[config.mk]
export PLATFORM = ihp-sg13g2
export DESIGN_NAME = slurmboy_mem_arbiter_flat
export DESIGN_NICKNAME = d
export VERILOG_FILES = /design/src/rtl/slurmboy_pkg.sv /design/src/rtl/slurmboy_mem_arbiter_if.sv /design/src/rtl/slurmboy_mem_arbiter.sv /design/src/flat_wrapper.sv
export SDC_FILE = /design/constraint.sdc
export NUM_CORES = 1
export LEC_CHECK = 0
export BUFFER_PORTS_ARGS = -buffer_cell sg13g2_buf_2
export CAP_MARGIN = 20
export CORE_MARGIN = 17
export CORE_UTILIZATION = 49
export DETAILED_ROUTE_END_ITERATION = 10
export MAX_ROUTING_LAYER = Metal4
export PLACE_DENSITY = 0.88
export SKIP_CTS_REPAIR_TIMING = 1
export SLEW_MARGIN = 5
export SYNTH_ARGS = -nofsm -noshare
export SYNTH_HDL_FRONTEND = slang
export SYNTH_SLANG_ARGS = --single-unit
[constraint.sdc]
create_clock -name clk -period 2.4 [get_ports clk]
set_clock_uncertainty 0.1 [all_clocks]
set_input_delay 0.12 -clock clk [delete_from_list [all_inputs] [get_ports clk]]
set_output_delay 0.12 -clock clk [all_outputs]
set_load 0.05 [all_outputs]
[src/rtl/slurmboy_pkg.sv]
`default_nettype none
// ============================================================================
//  Module      : slurmboy_pkg
//  Description : Shared constants for the slurmboy memory arbiter.
//  Revision    : 1.0  initial release
// ============================================================================
package slurmboy_pkg;

    // Owner encoding on gnt_id
    localparam logic [1:0] GNT_NONE = 2'd0;
    localparam logic [1:0] GNT_DISP = 2'd1;
    localparam logic [1:0] GNT_AUD  = 2'd2;
    localparam logic [1:0] GNT_CPU  = 2'd3;

    // Arbiter FSM encoding
    localparam logic [1:0] ST_IDLE   = 2'd0;
    localparam logic [1:0] ST_ACCESS = 2'd1;
    localparam logic [1:0] ST_DONE   = 2'd2;

endpackage : slurmboy_pkg
`default_nettype wire

[src/rtl/slurmboy_mem_arbiter_if.sv]
`default_nettype none
// ============================================================================
//  Module      : slurmboy_mem_arbiter_if
//  Description : Requester and external-memory signals of the memory arbiter.
//  Revision    : 1.0  initial release
// ============================================================================
interface slurmboy_mem_arbiter_if #(
    parameter int ADDR_W = 22
);
    logic              cpu_valid;
    logic [ADDR_W-1:0] cpu_addr;
    logic [31:0]       cpu_wdata;
    logic [3:0]        cpu_wstrb;
    logic              cpu_ready;
    logic              disp_req;
    logic [ADDR_W-1:0] disp_addr;
    logic              disp_ack;
    logic              aud_req;
    logic [ADDR_W-1:0] aud_addr;
    logic              aud_ack;
    logic [31:0]       rdata;
    logic              mem_en;
    logic              mem_we;
    logic [ADDR_W-1:0] mem_addr;
    logic [31:0]       mem_wdata;
    logic [3:0]        mem_wstrb;
    logic [31:0]       mem_rdata;
    logic [1:0]        gnt_id;

    // slave: the arbiter itself; master: requesters plus external memory
    modport slave (
        input  cpu_valid, cpu_addr, cpu_wdata, cpu_wstrb,
        input  disp_req, disp_addr, aud_req, aud_addr, mem_rdata,
        output cpu_ready, disp_ack, aud_ack, rdata,
        output mem_en, mem_we, mem_addr, mem_wdata, mem_wstrb, gnt_id
    );

    modport master (
        output cpu_valid, cpu_addr, cpu_wdata, cpu_wstrb,
        output disp_req, disp_addr, aud_req, aud_addr, mem_rdata,
        input  cpu_ready, disp_ack, aud_ack, rdata,
        input  mem_en, mem_we, mem_addr, mem_wdata, mem_wstrb, gnt_id
    );
endinterface : slurmboy_mem_arbiter_if
`default_nettype wire

[src/rtl/slurmboy_mem_arbiter.sv]
`default_nettype none
// ============================================================================
//  Module      : slurmboy_mem_arbiter
//  Description : Shares the external memory port between display, audio and
//                CPU with fixed-latency accesses and a CPU starvation guard.
//  Revision    : 1.0  initial release
// ============================================================================
module slurmboy_mem_arbiter
    import slurmboy_pkg::*;
#(
    parameter int ADDR_W       = 22,
    parameter int MEM_LAT      = 2,
    parameter int STARVE_LIMIT = 8
) (
    input  wire logic              clk,
    input  wire logic              rst,
    slurmboy_mem_arbiter_if.slave  bus
);

    localparam int CNT_W = (MEM_LAT > 1) ? $clog2(MEM_LAT) : 1;
    localparam int SC_W  = $clog2(STARVE_LIMIT + 1);

    logic [1:0]        r_state;
    logic [CNT_W-1:0]  r_lat_cnt;
    logic [SC_W-1:0]   r_starve_cnt;
    logic [1:0]        r_gnt_id;
    logic              r_mem_en;
    logic              r_mem_we;
    logic [ADDR_W-1:0] r_mem_addr;
    logic [31:0]       r_mem_wdata;
    logic [3:0]        r_mem_wstrb;
    logic [31:0]       r_rdata;
    logic              r_cpu_ready;
    logic              r_disp_ack;
    logic              r_aud_ack;

    logic              w_starved;
    logic [1:0]        w_winner;
    logic [ADDR_W-1:0] w_sel_addr;
    logic [31:0]       w_sel_wdata;
    logic [3:0]        w_sel_wstrb;
    logic              w_sel_we;

    // Priority pick: starved CPU > display > audio > CPU
    always_comb begin
        w_starved   = bus.cpu_valid && (r_starve_cnt == SC_W'(STARVE_LIMIT));
        w_winner    = GNT_NONE;
        w_sel_addr  = '0;
        w_sel_wdata = '0;
        w_sel_wstrb = '0;
        w_sel_we    = 1'b0;
        if (w_starved) begin
            w_winner = GNT_CPU;
        end else if (bus.disp_req) begin
            w_winner = GNT_DISP;
        end else if (bus.aud_req) begin
            w_winner = GNT_AUD;
        end else if (bus.cpu_valid) begin
            w_winner = GNT_CPU;
        end
        case (w_winner)
            GNT_DISP: w_sel_addr = bus.disp_addr;
            GNT_AUD:  w_sel_addr = bus.aud_addr;
            GNT_CPU: begin
                w_sel_addr  = bus.cpu_addr;
                w_sel_wdata = bus.cpu_wdata;
                w_sel_wstrb = bus.cpu_wstrb;
                w_sel_we    = |bus.cpu_wstrb;
            end
            default: ;
        endcase
    end

    always_ff @(posedge clk or posedge rst) begin
        if (rst) begin
            r_state      <= ST_IDLE;
            r_lat_cnt    <= '0;
            r_starve_cnt <= '0;
            r_gnt_id     <= GNT_NONE;
            r_mem_en     <= 1'b0;
            r_mem_we     <= 1'b0;
            r_mem_addr   <= '0;
            r_mem_wdata  <= '0;
            r_mem_wstrb  <= '0;
            r_rdata      <= '0;
            r_cpu_ready  <= 1'b0;
            r_disp_ack   <= 1'b0;
            r_aud_ack    <= 1'b0;
        end else begin
            r_cpu_ready <= 1'b0;
            r_disp_ack  <= 1'b0;
            r_aud_ack   <= 1'b0;
            case (r_state)
                ST_IDLE: begin
                    r_gnt_id    <= w_winner;
                    r_mem_addr  <= w_sel_addr;
                    r_mem_wdata <= w_sel_wdata;
                    r_mem_wstrb <= w_sel_wstrb;
                    r_mem_we    <= w_sel_we;
                    r_mem_en    <= (w_winner != GNT_NONE);
                    r_lat_cnt   <= CNT_W'(MEM_LAT - 1);
                    if (w_winner != GNT_NONE) begin
                        r_state <= ST_ACCESS;
                    end
                    // Counter only grows while a waiting CPU keeps losing
                    if ((w_winner == GNT_CPU) || !bus.cpu_valid) begin
                        r_starve_cnt <= '0;
                    end else if (r_starve_cnt != SC_W'(STARVE_LIMIT)) begin
                        r_starve_cnt <= r_starve_cnt + SC_W'(1);
                    end
                end
                ST_ACCESS: begin
                    if (r_lat_cnt == '0) begin
                        r_rdata     <= bus.mem_rdata;
                        r_mem_en    <= 1'b0;
                        r_mem_we    <= 1'b0;
                        r_cpu_ready <= (r_gnt_id == GNT_CPU);
                        r_disp_ack  <= (r_gnt_id == GNT_DISP);
                        r_aud_ack   <= (r_gnt_id == GNT_AUD);
                        r_state     <= ST_DONE;
                    end else begin
                        r_lat_cnt <= r_lat_cnt - CNT_W'(1);
                    end
                end
                ST_DONE: begin
                    r_gnt_id    <= GNT_NONE;
                    r_mem_addr  <= '0;
                    r_mem_wdata <= '0;
                    r_mem_wstrb <= '0;
                    r_state     <= ST_IDLE;
                end
                default: r_state <= ST_IDLE;
            endcase
        end
    end

    assign bus.gnt_id    = r_gnt_id;
    assign bus.mem_en    = r_mem_en;
    assign bus.mem_we    = r_mem_we;
    assign bus.mem_addr  = r_mem_addr;
    assign bus.mem_wdata = r_mem_wdata;
    assign bus.mem_wstrb = r_mem_wstrb;
    assign bus.rdata     = r_rdata;
    assign bus.cpu_ready = r_cpu_ready;
    assign bus.disp_ack  = r_disp_ack;
    assign bus.aud_ack   = r_aud_ack;

endmodule : slurmboy_mem_arbiter
`default_nettype wire
[src/flat_wrapper.sv]
// flat-port wrapper written by rule: the top's interface ports become plain ports
module slurmboy_mem_arbiter_flat import slurmboy_pkg::*;
#(
    parameter int ADDR_W       = 22,
    parameter int MEM_LAT      = 2,
    parameter int STARVE_LIMIT = 8
)
  (clk, rst, bus_cpu_valid, bus_cpu_addr, bus_cpu_wdata, bus_cpu_wstrb, bus_disp_req, bus_disp_addr, bus_aud_req, bus_aud_addr, bus_mem_rdata, bus_cpu_ready, bus_disp_ack, bus_aud_ack, bus_rdata, bus_mem_en, bus_mem_we, bus_mem_addr, bus_mem_wdata, bus_mem_wstrb, bus_gnt_id);
  slurmboy_mem_arbiter_if #(.ADDR_W(ADDR_W)) bus_i ();
  input  wire logic clk;
  input  wire logic rst;
  input wire logic [$bits(bus_i.cpu_valid)-1:0] bus_cpu_valid;
  input wire logic [$bits(bus_i.cpu_addr)-1:0] bus_cpu_addr;
  input wire logic [$bits(bus_i.cpu_wdata)-1:0] bus_cpu_wdata;
  input wire logic [$bits(bus_i.cpu_wstrb)-1:0] bus_cpu_wstrb;
  input wire logic [$bits(bus_i.disp_req)-1:0] bus_disp_req;
  input wire logic [$bits(bus_i.disp_addr)-1:0] bus_disp_addr;
  input wire logic [$bits(bus_i.aud_req)-1:0] bus_aud_req;
  input wire logic [$bits(bus_i.aud_addr)-1:0] bus_aud_addr;
  input wire logic [$bits(bus_i.mem_rdata)-1:0] bus_mem_rdata;
  output wire logic [$bits(bus_i.cpu_ready)-1:0] bus_cpu_ready;
  output wire logic [$bits(bus_i.disp_ack)-1:0] bus_disp_ack;
  output wire logic [$bits(bus_i.aud_ack)-1:0] bus_aud_ack;
  output wire logic [$bits(bus_i.rdata)-1:0] bus_rdata;
  output wire logic [$bits(bus_i.mem_en)-1:0] bus_mem_en;
  output wire logic [$bits(bus_i.mem_we)-1:0] bus_mem_we;
  output wire logic [$bits(bus_i.mem_addr)-1:0] bus_mem_addr;
  output wire logic [$bits(bus_i.mem_wdata)-1:0] bus_mem_wdata;
  output wire logic [$bits(bus_i.mem_wstrb)-1:0] bus_mem_wstrb;
  output wire logic [$bits(bus_i.gnt_id)-1:0] bus_gnt_id;
  assign bus_i.cpu_valid = bus_cpu_valid;
  assign bus_i.cpu_addr = bus_cpu_addr;
  assign bus_i.cpu_wdata = bus_cpu_wdata;
  assign bus_i.cpu_wstrb = bus_cpu_wstrb;
  assign bus_i.disp_req = bus_disp_req;
  assign bus_i.disp_addr = bus_disp_addr;
  assign bus_i.aud_req = bus_aud_req;
  assign bus_i.aud_addr = bus_aud_addr;
  assign bus_i.mem_rdata = bus_mem_rdata;
  assign bus_cpu_ready = bus_i.cpu_ready;
  assign bus_disp_ack = bus_i.disp_ack;
  assign bus_aud_ack = bus_i.aud_ack;
  assign bus_rdata = bus_i.rdata;
  assign bus_mem_en = bus_i.mem_en;
  assign bus_mem_we = bus_i.mem_we;
  assign bus_mem_addr = bus_i.mem_addr;
  assign bus_mem_wdata = bus_i.mem_wdata;
  assign bus_mem_wstrb = bus_i.mem_wstrb;
  assign bus_gnt_id = bus_i.gnt_id;
  slurmboy_mem_arbiter #(.ADDR_W(ADDR_W), .MEM_LAT(MEM_LAT), .STARVE_LIMIT(STARVE_LIMIT)) u_core (.clk(clk), .rst(rst), .bus(bus_i));
endmodule
# --- After elaboration in Yosys (flattened, before gate mapping) ---
# Cells that the tools add are included.
totals:
  regBits: 104
  inputBits: 139
  output_inout_bits: 97
classes:
  addsub: 2
  eq_ne: 12
  muxes: 28
  bitwise: 1
  n_reduce_logical: 13
ops:
  columns: ["operator", "n"]
  rows:
  - ["22-bit case mux with 3 select lines", 1]
  - ["32-bit case mux with 2 select lines", 1]
  - ["22-bit case mux with 2 select lines", 1]
  - ["32-bit two-way mux", 1]
  - ["2-bit two-way mux", 6]
  - ["4-bit two-way mux", 3]
  - ["2-bit equality test (second input constant)", 5]
  - ["1-bit two-way mux", 9]
  - ["2-bit case mux with 2 select lines", 2]
  - ["4-bit case mux with 2 select lines", 1]
  - ["2-bit AND reduction", 4]
  - ["2-bit nonzero test", 4]
  - ["2-bit by 1-bit equality test with 1-bit output (second input constant)", 3]
  - ["1-bit case mux with 2 select lines", 3]
  - ["4-bit by 1-bit adder with 4-bit output (second input constant)", 1]
  - ["4-bit equality test (second input constant)", 1]
  - ["4-bit inequality test (second input constant)", 1]
  - ["4-bit OR reduction", 1]
  - ["2-bit logical NOT", 1]
  - ["2-bit by 1-bit inequality test with 1-bit output (second input constant)", 1]
  - ["2-bit inequality test (second input constant)", 1]
  - ["1-bit logical AND", 1]
  - ["1-bit logical NOT", 1]
  - ["1-bit logical OR", 1]
  - ["other kinds (2)", 2]

# --- Longest topological paths before layout ---
# Gate-level depths: netlist (run 1).
logic_depth:
  word_depth: 8
  ltp_mapped: 8

# --- Least setup slack after synthesis (run 1) ---
# No wires, ideal clock.
synth_timing:
  kind: "register -> register"
  startpoint: "register u_core.r_starve_cnt[3]"
  endpoint: "register u_core.r_mem_wdata[0], in the netlist u_core.bus.mem_wdata[0]"
  setup_ps: 126
  arrival_ps: 863
  required_ps: 2174
  setup_slack_ps: 1310
  stages_incl_launch_ff: 8
  path_buffers: 3
  cell_sequence: "dfrbpq_1 nor2b_2 a21o_2 buf_8 nand3_1 buf_4 buf_16 o21ai_1"
synth_between:
  elab_chain_len: 6
synth_rtl:
  columns: ["element", "line_no", "source"]
  rows:
  - ["start, declared", "slurmboy_mem_arbiter.sv:25", "logic [SC_W-1:0] r_starve_cnt;"]
  - ["start signal, assigned", "slurmboy_mem_arbiter.sv:109", "r_starve_cnt <= r_starve_cnt + SC_W'(1);"]
  - ["4-bit equality test", "slurmboy_mem_arbiter.sv:46", "w_starved = bus.cpu_valid && (r_starve_cnt == SC_W'(STARVE_LIMIT));"]
  - ["1-bit logical AND", "slurmboy_mem_arbiter.sv:46", null]
  - ["2-bit two-way mux", "slurmboy_mem_arbiter.sv:52", "if (w_starved) begin"]
  - ["2-bit equality test", "slurmboy_mem_arbiter.sv:61", "case (w_winner)"]
  - ["32-bit two-way mux", "slurmboy_mem_arbiter.sv:61", null]
  - ["32-bit case mux with 2 select lines", "slurmboy_mem_arbiter.sv:93", "case (r_state)"]
  - ["end signal, assigned", "slurmboy_mem_arbiter.sv:97", "r_mem_wdata <= w_sel_wdata;"]
  - ["end, declared", "slurmboy_mem_arbiter.sv:30", "logic [31:0] r_mem_wdata;"]
# No other way between the ends.
# A chain may end at the register's enable or synchronous reset.

# --- Worst setup path after layout (run 1) ---
layout_timing:
  startpoint: "register u_core.r_state[0]"
  endpoint: "register u_core.r_mem_addr[6], in the netlist u_core.bus.mem_addr[6]"
layout_between:
  elab_chain_len: 2
layout_rtl:
  columns: ["element", "line_no", "source"]
  rows:
  - ["start, declared", "slurmboy_mem_arbiter.sv:23", "logic [1:0] r_state;"]
  - ["start signal, assigned", "slurmboy_mem_arbiter.sv:76", "r_state <= ST_IDLE;"]
  - ["start signal, assigned", "slurmboy_mem_arbiter.sv:103", "r_state <= ST_ACCESS;"]
  - ["start signal, assigned", "slurmboy_mem_arbiter.sv:120", "r_state <= ST_DONE;"]
  - ["2-bit equality test or 2-bit logical NOT (tied branches)", "slurmboy_mem_arbiter.sv:93", null]
  - ["22-bit case mux with 2 select lines or 2-bit nonzero test (tied branches)", null, null]
  - ["end signal, assigned", "slurmboy_mem_arbiter.sv:96", "r_mem_addr <= w_sel_addr;"]
  - ["end, declared", "slurmboy_mem_arbiter.sv:29", "logic [ADDR_W-1:0] r_mem_addr;"]
# Parallel ways exist; a longest one is shown, timed or not.

==> results of run 1 <==
## through the flow
| stage | instance area [sq um] | setup WS [ps] | hold WS [ps] |
|---|---|---|---|
| after floorplan | 8891 | 183.7 | 117.2 |
| after global placement | 10920 | 719.7 | 178.5 |
| after detailed placement | 10920 | 619.1 | 182.6 |
| after CTS | 11350 | 613.5 | -167.4 |
| after global routing | 13440 | 87.71 | 40.64 |
| final | 13440 | 171.6 | 53.62 |
## registers in the layout (all words and copies together), names as in the netlist
signal	count
u_core.bus.rdata	32
u_core.bus.gnt_id	2
u_core.bus.mem_en	1
u_core.bus.mem_wdata	32
u_core.bus.cpu_ready	1
u_core.bus.aud_ack	1
u_core.bus.mem_wstrb	4
u_core.r_starve_cnt	4
u_core.bus.mem_we	1
u_core.bus.mem_addr	22
u_core.bus.disp_ack	1
u_core.r_lat_cnt	1
u_core.r_state	2
## cell type report
class / instances / share of cell area (%)
timing repair buffer: 423 / 34.65
sequential: 104 / 37.90
clock buffer: 17 / 2.916
multi-input combinational: 286 / 22.58
clock inverter: 8 / 0.3240
inverter: 40 / 1.620
## logic make-up (layout without fill, tap and decap cells)
family / Yosys count / after routing
mux: 33 / 33
flops: 104 / 104
simple gates: 88 / 88
buf+inv: 78 / 488
compound gates: 165 / 165
## power groups by stage
stage / registers, W / clock network (W) / logic, W
final: 0.00346 / 0.000929 / 0.00314
after global routing: 0.00351 / 0.00101 / 0.00331
after floorplan: 0.00433 / 0 / 0.00111
after detailed placement: 0.00346 / 0 / 0.00266
after CTS: 0.00344 / 0.000936 / 0.00267
after global placement: 0.00344 / 0 / 0.00261
## worst max-delay path: stages, from the launching register on
cell and delay, ps:
dfrbpq_1 220, buf_1 180, buf_1 190, buf_1 200
a21o_1 120, a21o_1 90, a21oi_1 60, dlygate4sd3_1 400
nor3_1 120, dlygate4sd3_1 420
## synthesized netlist by cell type (3+ instances only)
| library cell | number |
|---|---|
| nor2b_1 | 3 |
| nand2_1 | 40 |
| o21ai_1 | 45 |
| buf_2 | 10 |
| buf_8 | 6 |
| a21oi_1 | 68 |
| nor3_1 | 25 |
| dfrbpq_1 | 104 |
| buf_16 | 3 |
| inv_1 | 40 |
| and2_1 | 3 |
| buf_1 | 14 |
| buf_4 | 5 |
| a21o_1 | 50 |
| mux2_1 | 33 |
## worst max path at each step
stage | from | to | cells after the start | slack, ps
floorplan | rst | u_core.bus.aud_ack | 1 | 180
global placement | u_core.r_state[0] | u_core.bus.rdata[2] | 6 | 720
detailed placement | u_core.r_state[0] | u_core.bus.rdata[30] | 6 | 620
CTS | u_core.r_state[0] | u_core.bus.rdata[8] | 6 | 610
global route | u_core.r_state[0] | u_core.bus.mem_addr[6] | 9 | 90
finish | u_core.r_state[0] | u_core.bus.mem_addr[6] | 9 | 170
## routing by layer
metal	up-vias	global-route usage, %	routed length (microns)
Metal1	2498	-	-
Metal2	2466	28.02	15400
Metal3	251	13.13	8647
Metal4	0	0.07988	1867
Metal5	-	-	0
==> key figures, run 1 <==
Flow run
  – MaxCap Viol Count: 0

Floorplan
  – Die H: 168.7 microns
  – Tapcell Cnt: 0
  – Core Area: 0.01778 sq mm
  – Initial Utilization: 50.00%
  – Die area: 0.02846 sq mm
  – Rows: 35
  – Die X: 168.7 microns
  – I/O pin total: 236

Pwr
  – Internal power: 0.005006 W
  – Leakage power: 408.8 nW
  – NetSw: 0.002523 W
  – Worst VDD drop: 4690 uV
  – Power per cell area: 560.1 mW/mm^2
  – Power Total: 0.007529 W
  – Clock power share: 12.3%
  – Sw Share: 33.51%
  – Comb pwr share: 41.6%
  – Seq pwr share: 46.0%

Run status
  – Status: complete, but fails checks
  – Failing checks: max-fanout violations

Placed design
  – Final GP Congestion: 0.7182
  – Placed insts: 725
  – HPWL after DPL: 17950 microns
  – Number of port buffers: 235

Routing
  – Post-Route WL: 25910 microns
  – First-pass DRT Iterations: 4
  – Wirelength per Cell: 29.51 microns
  – DR vias: 5215
  – Vias per inst: 5.940
  – DR iter-0 viols: 429
  – DRC: 0
  – Routed Antenna Nets: 0

Min path
  – Class of the worst hold path: input pin to flip-flop
  – Hold_sp: bus_cpu_valid
  – Hold Path Stages: 4
  – Hold EP: u_core.r_starve_cnt[1]

Clock network
  – CTS tree: built
  – Clk Latency, worst-skew pair: 330 ps
  – Max H-tree Level: 4
  – Num CTS Buffers: 17
  – Root Buffer: buf_4
  – CTS Sinks: 104
  – Worst-path clk slew: 40 ps
  – Longest Clk Path Bufs: 2

Yosys
  – XOR/XNOR Fraction of Synth Area: 0%
  – Synth area leaders: dfrbpq_1, a21o_1, a21oi_1
  – Cells after Synth: 468
  – Seq/Total Area, Yosys: 57.31%
  – Area fraction of the dominant cell type after synthesis: 57.31%
  – Multiplexer area fraction after synthesis: 6.735%
  – Dominant cell type by area after synthesis: dfrbpq_1
  – Main synth FF type: dfrbpq_1
  – Main combinational cell family by area after synthesis: compound AO/OA/AOI/OAI gates
  – Seq cells post-synth: 104
  – Simple-Gate Fraction of Synth Area: 8.449%
  – YS warnings: 1
  – Post-synthesis compound-gate area fraction: 18.96%
  – Synth unique cells: 28
  – Synthesized area: 0.008891 sq mm
  – Syn Area/Cell: 19.00 sq um
  – Syn nets: 607

Timing
  – Fraction of the cycle the final worst path needs: 92.85%
  – Fmax: 0.4487 GHz
  – Setup repair after global routing missed its margin: no
  – Slew margin rel.: 83.31%
  – Max-fanout violation count: 1
  – Final min period: 2228 ps
  – Setup Total Neg Slack: 0 ps
  – Worst-margin pin slew: 418.5 ps
  – Setup-failing EPs final: 0
  – Fin. Hold Viols: 0
  – Slew Limit Fails: 0

Finish
  – Share of layout cells above drive strength 1: 29.27%
  – Commonest non-fill, non-tap cell in the layout: buf_2
  – Fin cells: 878
  – Most frequent cells in the layout: buf_2, dlygate4sd3_1, dfrbpq_1
  – Nets@finish: 1011
  – Register area: 0.005095 sq mm
  – ANT cells: 0
  – Area occupied by multi-input gates: 0.003035 sq mm
  – Area grow syn2layout: 51.18%
  – Filler cells: 685
  – Final core utilization: 75.59%

Setup path
  – Reg2reg end: u_core.bus.mem_addr[6]
  – Critical path endpoint category: flip-flop
  – Crit path kind: flip-flop to flip-flop
  – Reg2Reg Setup Slack: 170 ps
  – CP arrival: 2340 ps
  – Worst-path maximum fanout: 8
  – Cells on worst reg2reg path: 9
  – CP Launch Type: flip-flop
  – Worst Path Required: 2510 ps
  – FF-to-FF Start: u_core.r_state[0]

Global routing
  – Total GRT Usage: 13.69%
  – Initial antenna violation count: 0
  – GRT overflow: 0
  – Vias in the first global route: 4515
  – Global-route wire length before repair: 31850 microns
  – Pin count of the biggest net entering global routing: 17
Note: power is estimated with default switching activity, not from simulation.
==> run 2: changes to the inputs <==
--- a/config.mk
+++ b/config.mk
@@ -7,8 +7,10 @@
 export LEC_CHECK = 0
 export BUFFER_PORTS_ARGS = -buffer_cell sg13g2_buf_2
 export CAP_MARGIN = 20
+export CELL_PAD_IN_SITES_DETAIL_PLACEMENT = 1
+export CELL_PAD_IN_SITES_GLOBAL_PLACEMENT = 2
 export CORE_MARGIN = 17
-export CORE_UTILIZATION = 49
+export CORE_UTILIZATION = 31
 export DETAILED_ROUTE_END_ITERATION = 10
 export MAX_ROUTING_LAYER = Metal4
 export PLACE_DENSITY = 0.88
==> key figures, run 2 (synthesis gave the netlist of run 1 again) <==
Setup path
  – Critical-path cell list: buf_1 > nor2b_1 > nor2b_1 > buf_1 > buf_1 > mux2_1
  – Reg2reg end: u_core.bus.rdata[6]
  – Worst Path Required: 2480 ps
  – CP max-delay cell: nor2b_1
  – Top cell by count, worst path: buf_1
  – FF-to-FF Start: u_core.r_state[0]
  – Max incr delay on CP: 330 ps
  – Reg2Reg Setup Slack: 730 ps
  – Crit path kind: flip-flop to flip-flop
  – Crit-path leading delay family: buffers and inverters
  – Critical path endpoint category: flip-flop
  – CP arrival: 1750 ps
  – Worst-path maximum fanout: 8
  – Cells on worst reg2reg path: 6
  – WP buf/inv: 3
  – CP Launch Type: flip-flop

Clock network
  – Root Buffer: buf_8
  – Max H-tree Level: 4
  – Num CTS Buffers: 17
  – CTS Sinks: 104
  – Worst-path clk slew: 30 ps
  – Longest Clk Path Bufs: 2
  – Clk Latency, worst-skew pair: 290 ps
  – CTS tree: built

Min path
  – Hold Path Stages: 3
  – Class of the worst hold path: input pin to flip-flop
  – Hold EP: u_core.bus.gnt_id[0]
  – Hold_sp: bus_aud_req

Finish
  – Fin area: 0.01317 sq mm
  – Area grow syn2layout: 48.10%
  – Commonest non-fill, non-tap cell in the layout: buf_2
  – Filler cells: 1887
  – Share of layout cells above drive strength 1: 30.91%
  – Most frequent cells in the layout: buf_2, dfrbpq_1, dlygate4sd3_1
  – Nets@finish: 971
  – Final core utilization: 46.86%
  – ANT cells: 0

Pwr
  – Worst VDD drop: 3923 uV
  – Sw Share: 32.71%
  – Leakage power: 965.0 nW
  – Seq pwr share: 44.3%
  – Power Total: 0.007788 W
  – Internal power: 0.005240 W
  – Comb pwr share: 36.3%
  – Clock power share: 19.4%
  – Power per cell area: 591.5 mW/mm^2
  – NetSw: 0.002547 W

Global routing
  – Initial antenna violation count: 0
  – Pin count of the biggest net entering global routing: 17
  – Global-route wire length before repair: 35790 microns
  – Total GRT Usage: 10.64%
  – Vias in the first global route: 4732
  – GRT overflow: 0

Timing
  – Fmax: 0.5987 GHz
  – Max-fanout violation count: 1
  – Setup-failing EPs final: 0
  – Setup repair after global routing missed its margin: no
  – Worst-margin pin slew: 497.3 ps
  – Setup Total Neg Slack: 0 ps
  – Slew Limit Fails: 0
  – Fin. Hold Viols: 0
  – Final Worst Setup Slack: 729.7 ps
  – Fraction of the cycle the final worst path needs: 69.59%
  – Final min period: 1670 ps
  – Slew margin rel.: 80.17%

Placed design
  – Number of port buffers: 235
  – Post-DP Area: 0.01090 sq mm
  – Setup slack at placement: 703.4 ps
  – HPWL after DPL: 20020 microns
  – Final GP Congestion: 0.7249

Floorplan
  – Tapcell Cnt: 0
  – I/O pin total: 236
  – Die area: 0.04135 sq mm
  – Core Area: 0.02810 sq mm
  – Rows: 44
  – Die H: 203.4 microns
  – Die X: 203.4 microns
  – Initial Utilization: 31.64%

Run status
  – Status: complete, but fails checks
  – Failing checks: max-fanout violations

Routing
  – Metal4 WL post-DR: 543 microns
  – DR iter-0 viols: 319
  – Vias per inst: 5.615
  – First-pass DRT Iterations: 4
  – DR vias: 4705
  – Routed length on Metal3: 9218 microns
  – Routed Antenna Nets: 0
  – DRC: 0
  – Post-Route WL: 26270 microns
  – Metal2 wire length: 16500 microns
  – Wirelength per Cell: 31.34 microns
  – Highest metal used: Metal4

Flow run
  – MaxCap Viol Count: 0
## run 2: area by class of cell
type	count	area, sq um	area share (%)
clock inverter	8	43.55	0.3307
clock buffer	17	749.3	5.691
multi-input combinational	286	3035	23.05
timing repair buffer	383	4026	30.58
sequential	104	5095	38.69
inverter	40	217.7	1.654
## run 2: power by group through the flow
stage                     Sequential [W]  Clock (W)  Combinational, W
after global routing             0.00350    0.00161           0.00302
after global placement           0.00345          0           0.00266
after floorplan                  0.00433          0           0.00111
final                            0.00345    0.00151           0.00283
after detailed placement         0.00347          0           0.00273
after CTS                        0.00345    0.00154           0.00273
## run 2: worst max-delay path by stage
stage / start / to / slack, ps / depth (start not counted)
after floorplan: rst / u_core.bus.aud_ack / 180 / 1
after global placement: u_core.r_state[0] / u_core.bus.rdata[24] / 790 / 6
after detailed placement: u_core.r_state[0] / u_core.bus.rdata[6] / 700 / 6
after CTS: u_core.r_state[0] / u_core.bus.rdata[24] / 720 / 6
after global routing: u_core.r_state[0] / u_core.bus.rdata[29] / 600 / 6
final: u_core.r_state[0] / u_core.bus.rdata[6] / 730 / 6
## run 2: worst min-delay path, cell delays in order
cell	delay (ps)
buf_2	90
a21o_1	120
o21ai_1	50
## run 2: layer usage
metal	vias up	global-route usage [%]
Metal1	2417	-
Metal2	2212	21.57
Metal3	76	10.30
Metal4	0	0.1396
Metal5	-	-
## run 2: through the flow
step | hold slack [ps] | instances
floorplan | 117.2 | 468
global placement | 178.2 | 723
detailed placement | 187.3 | 723
CTS | -128.7 | 748
global route | 9.417 | 838
finish | 15.72 | 838
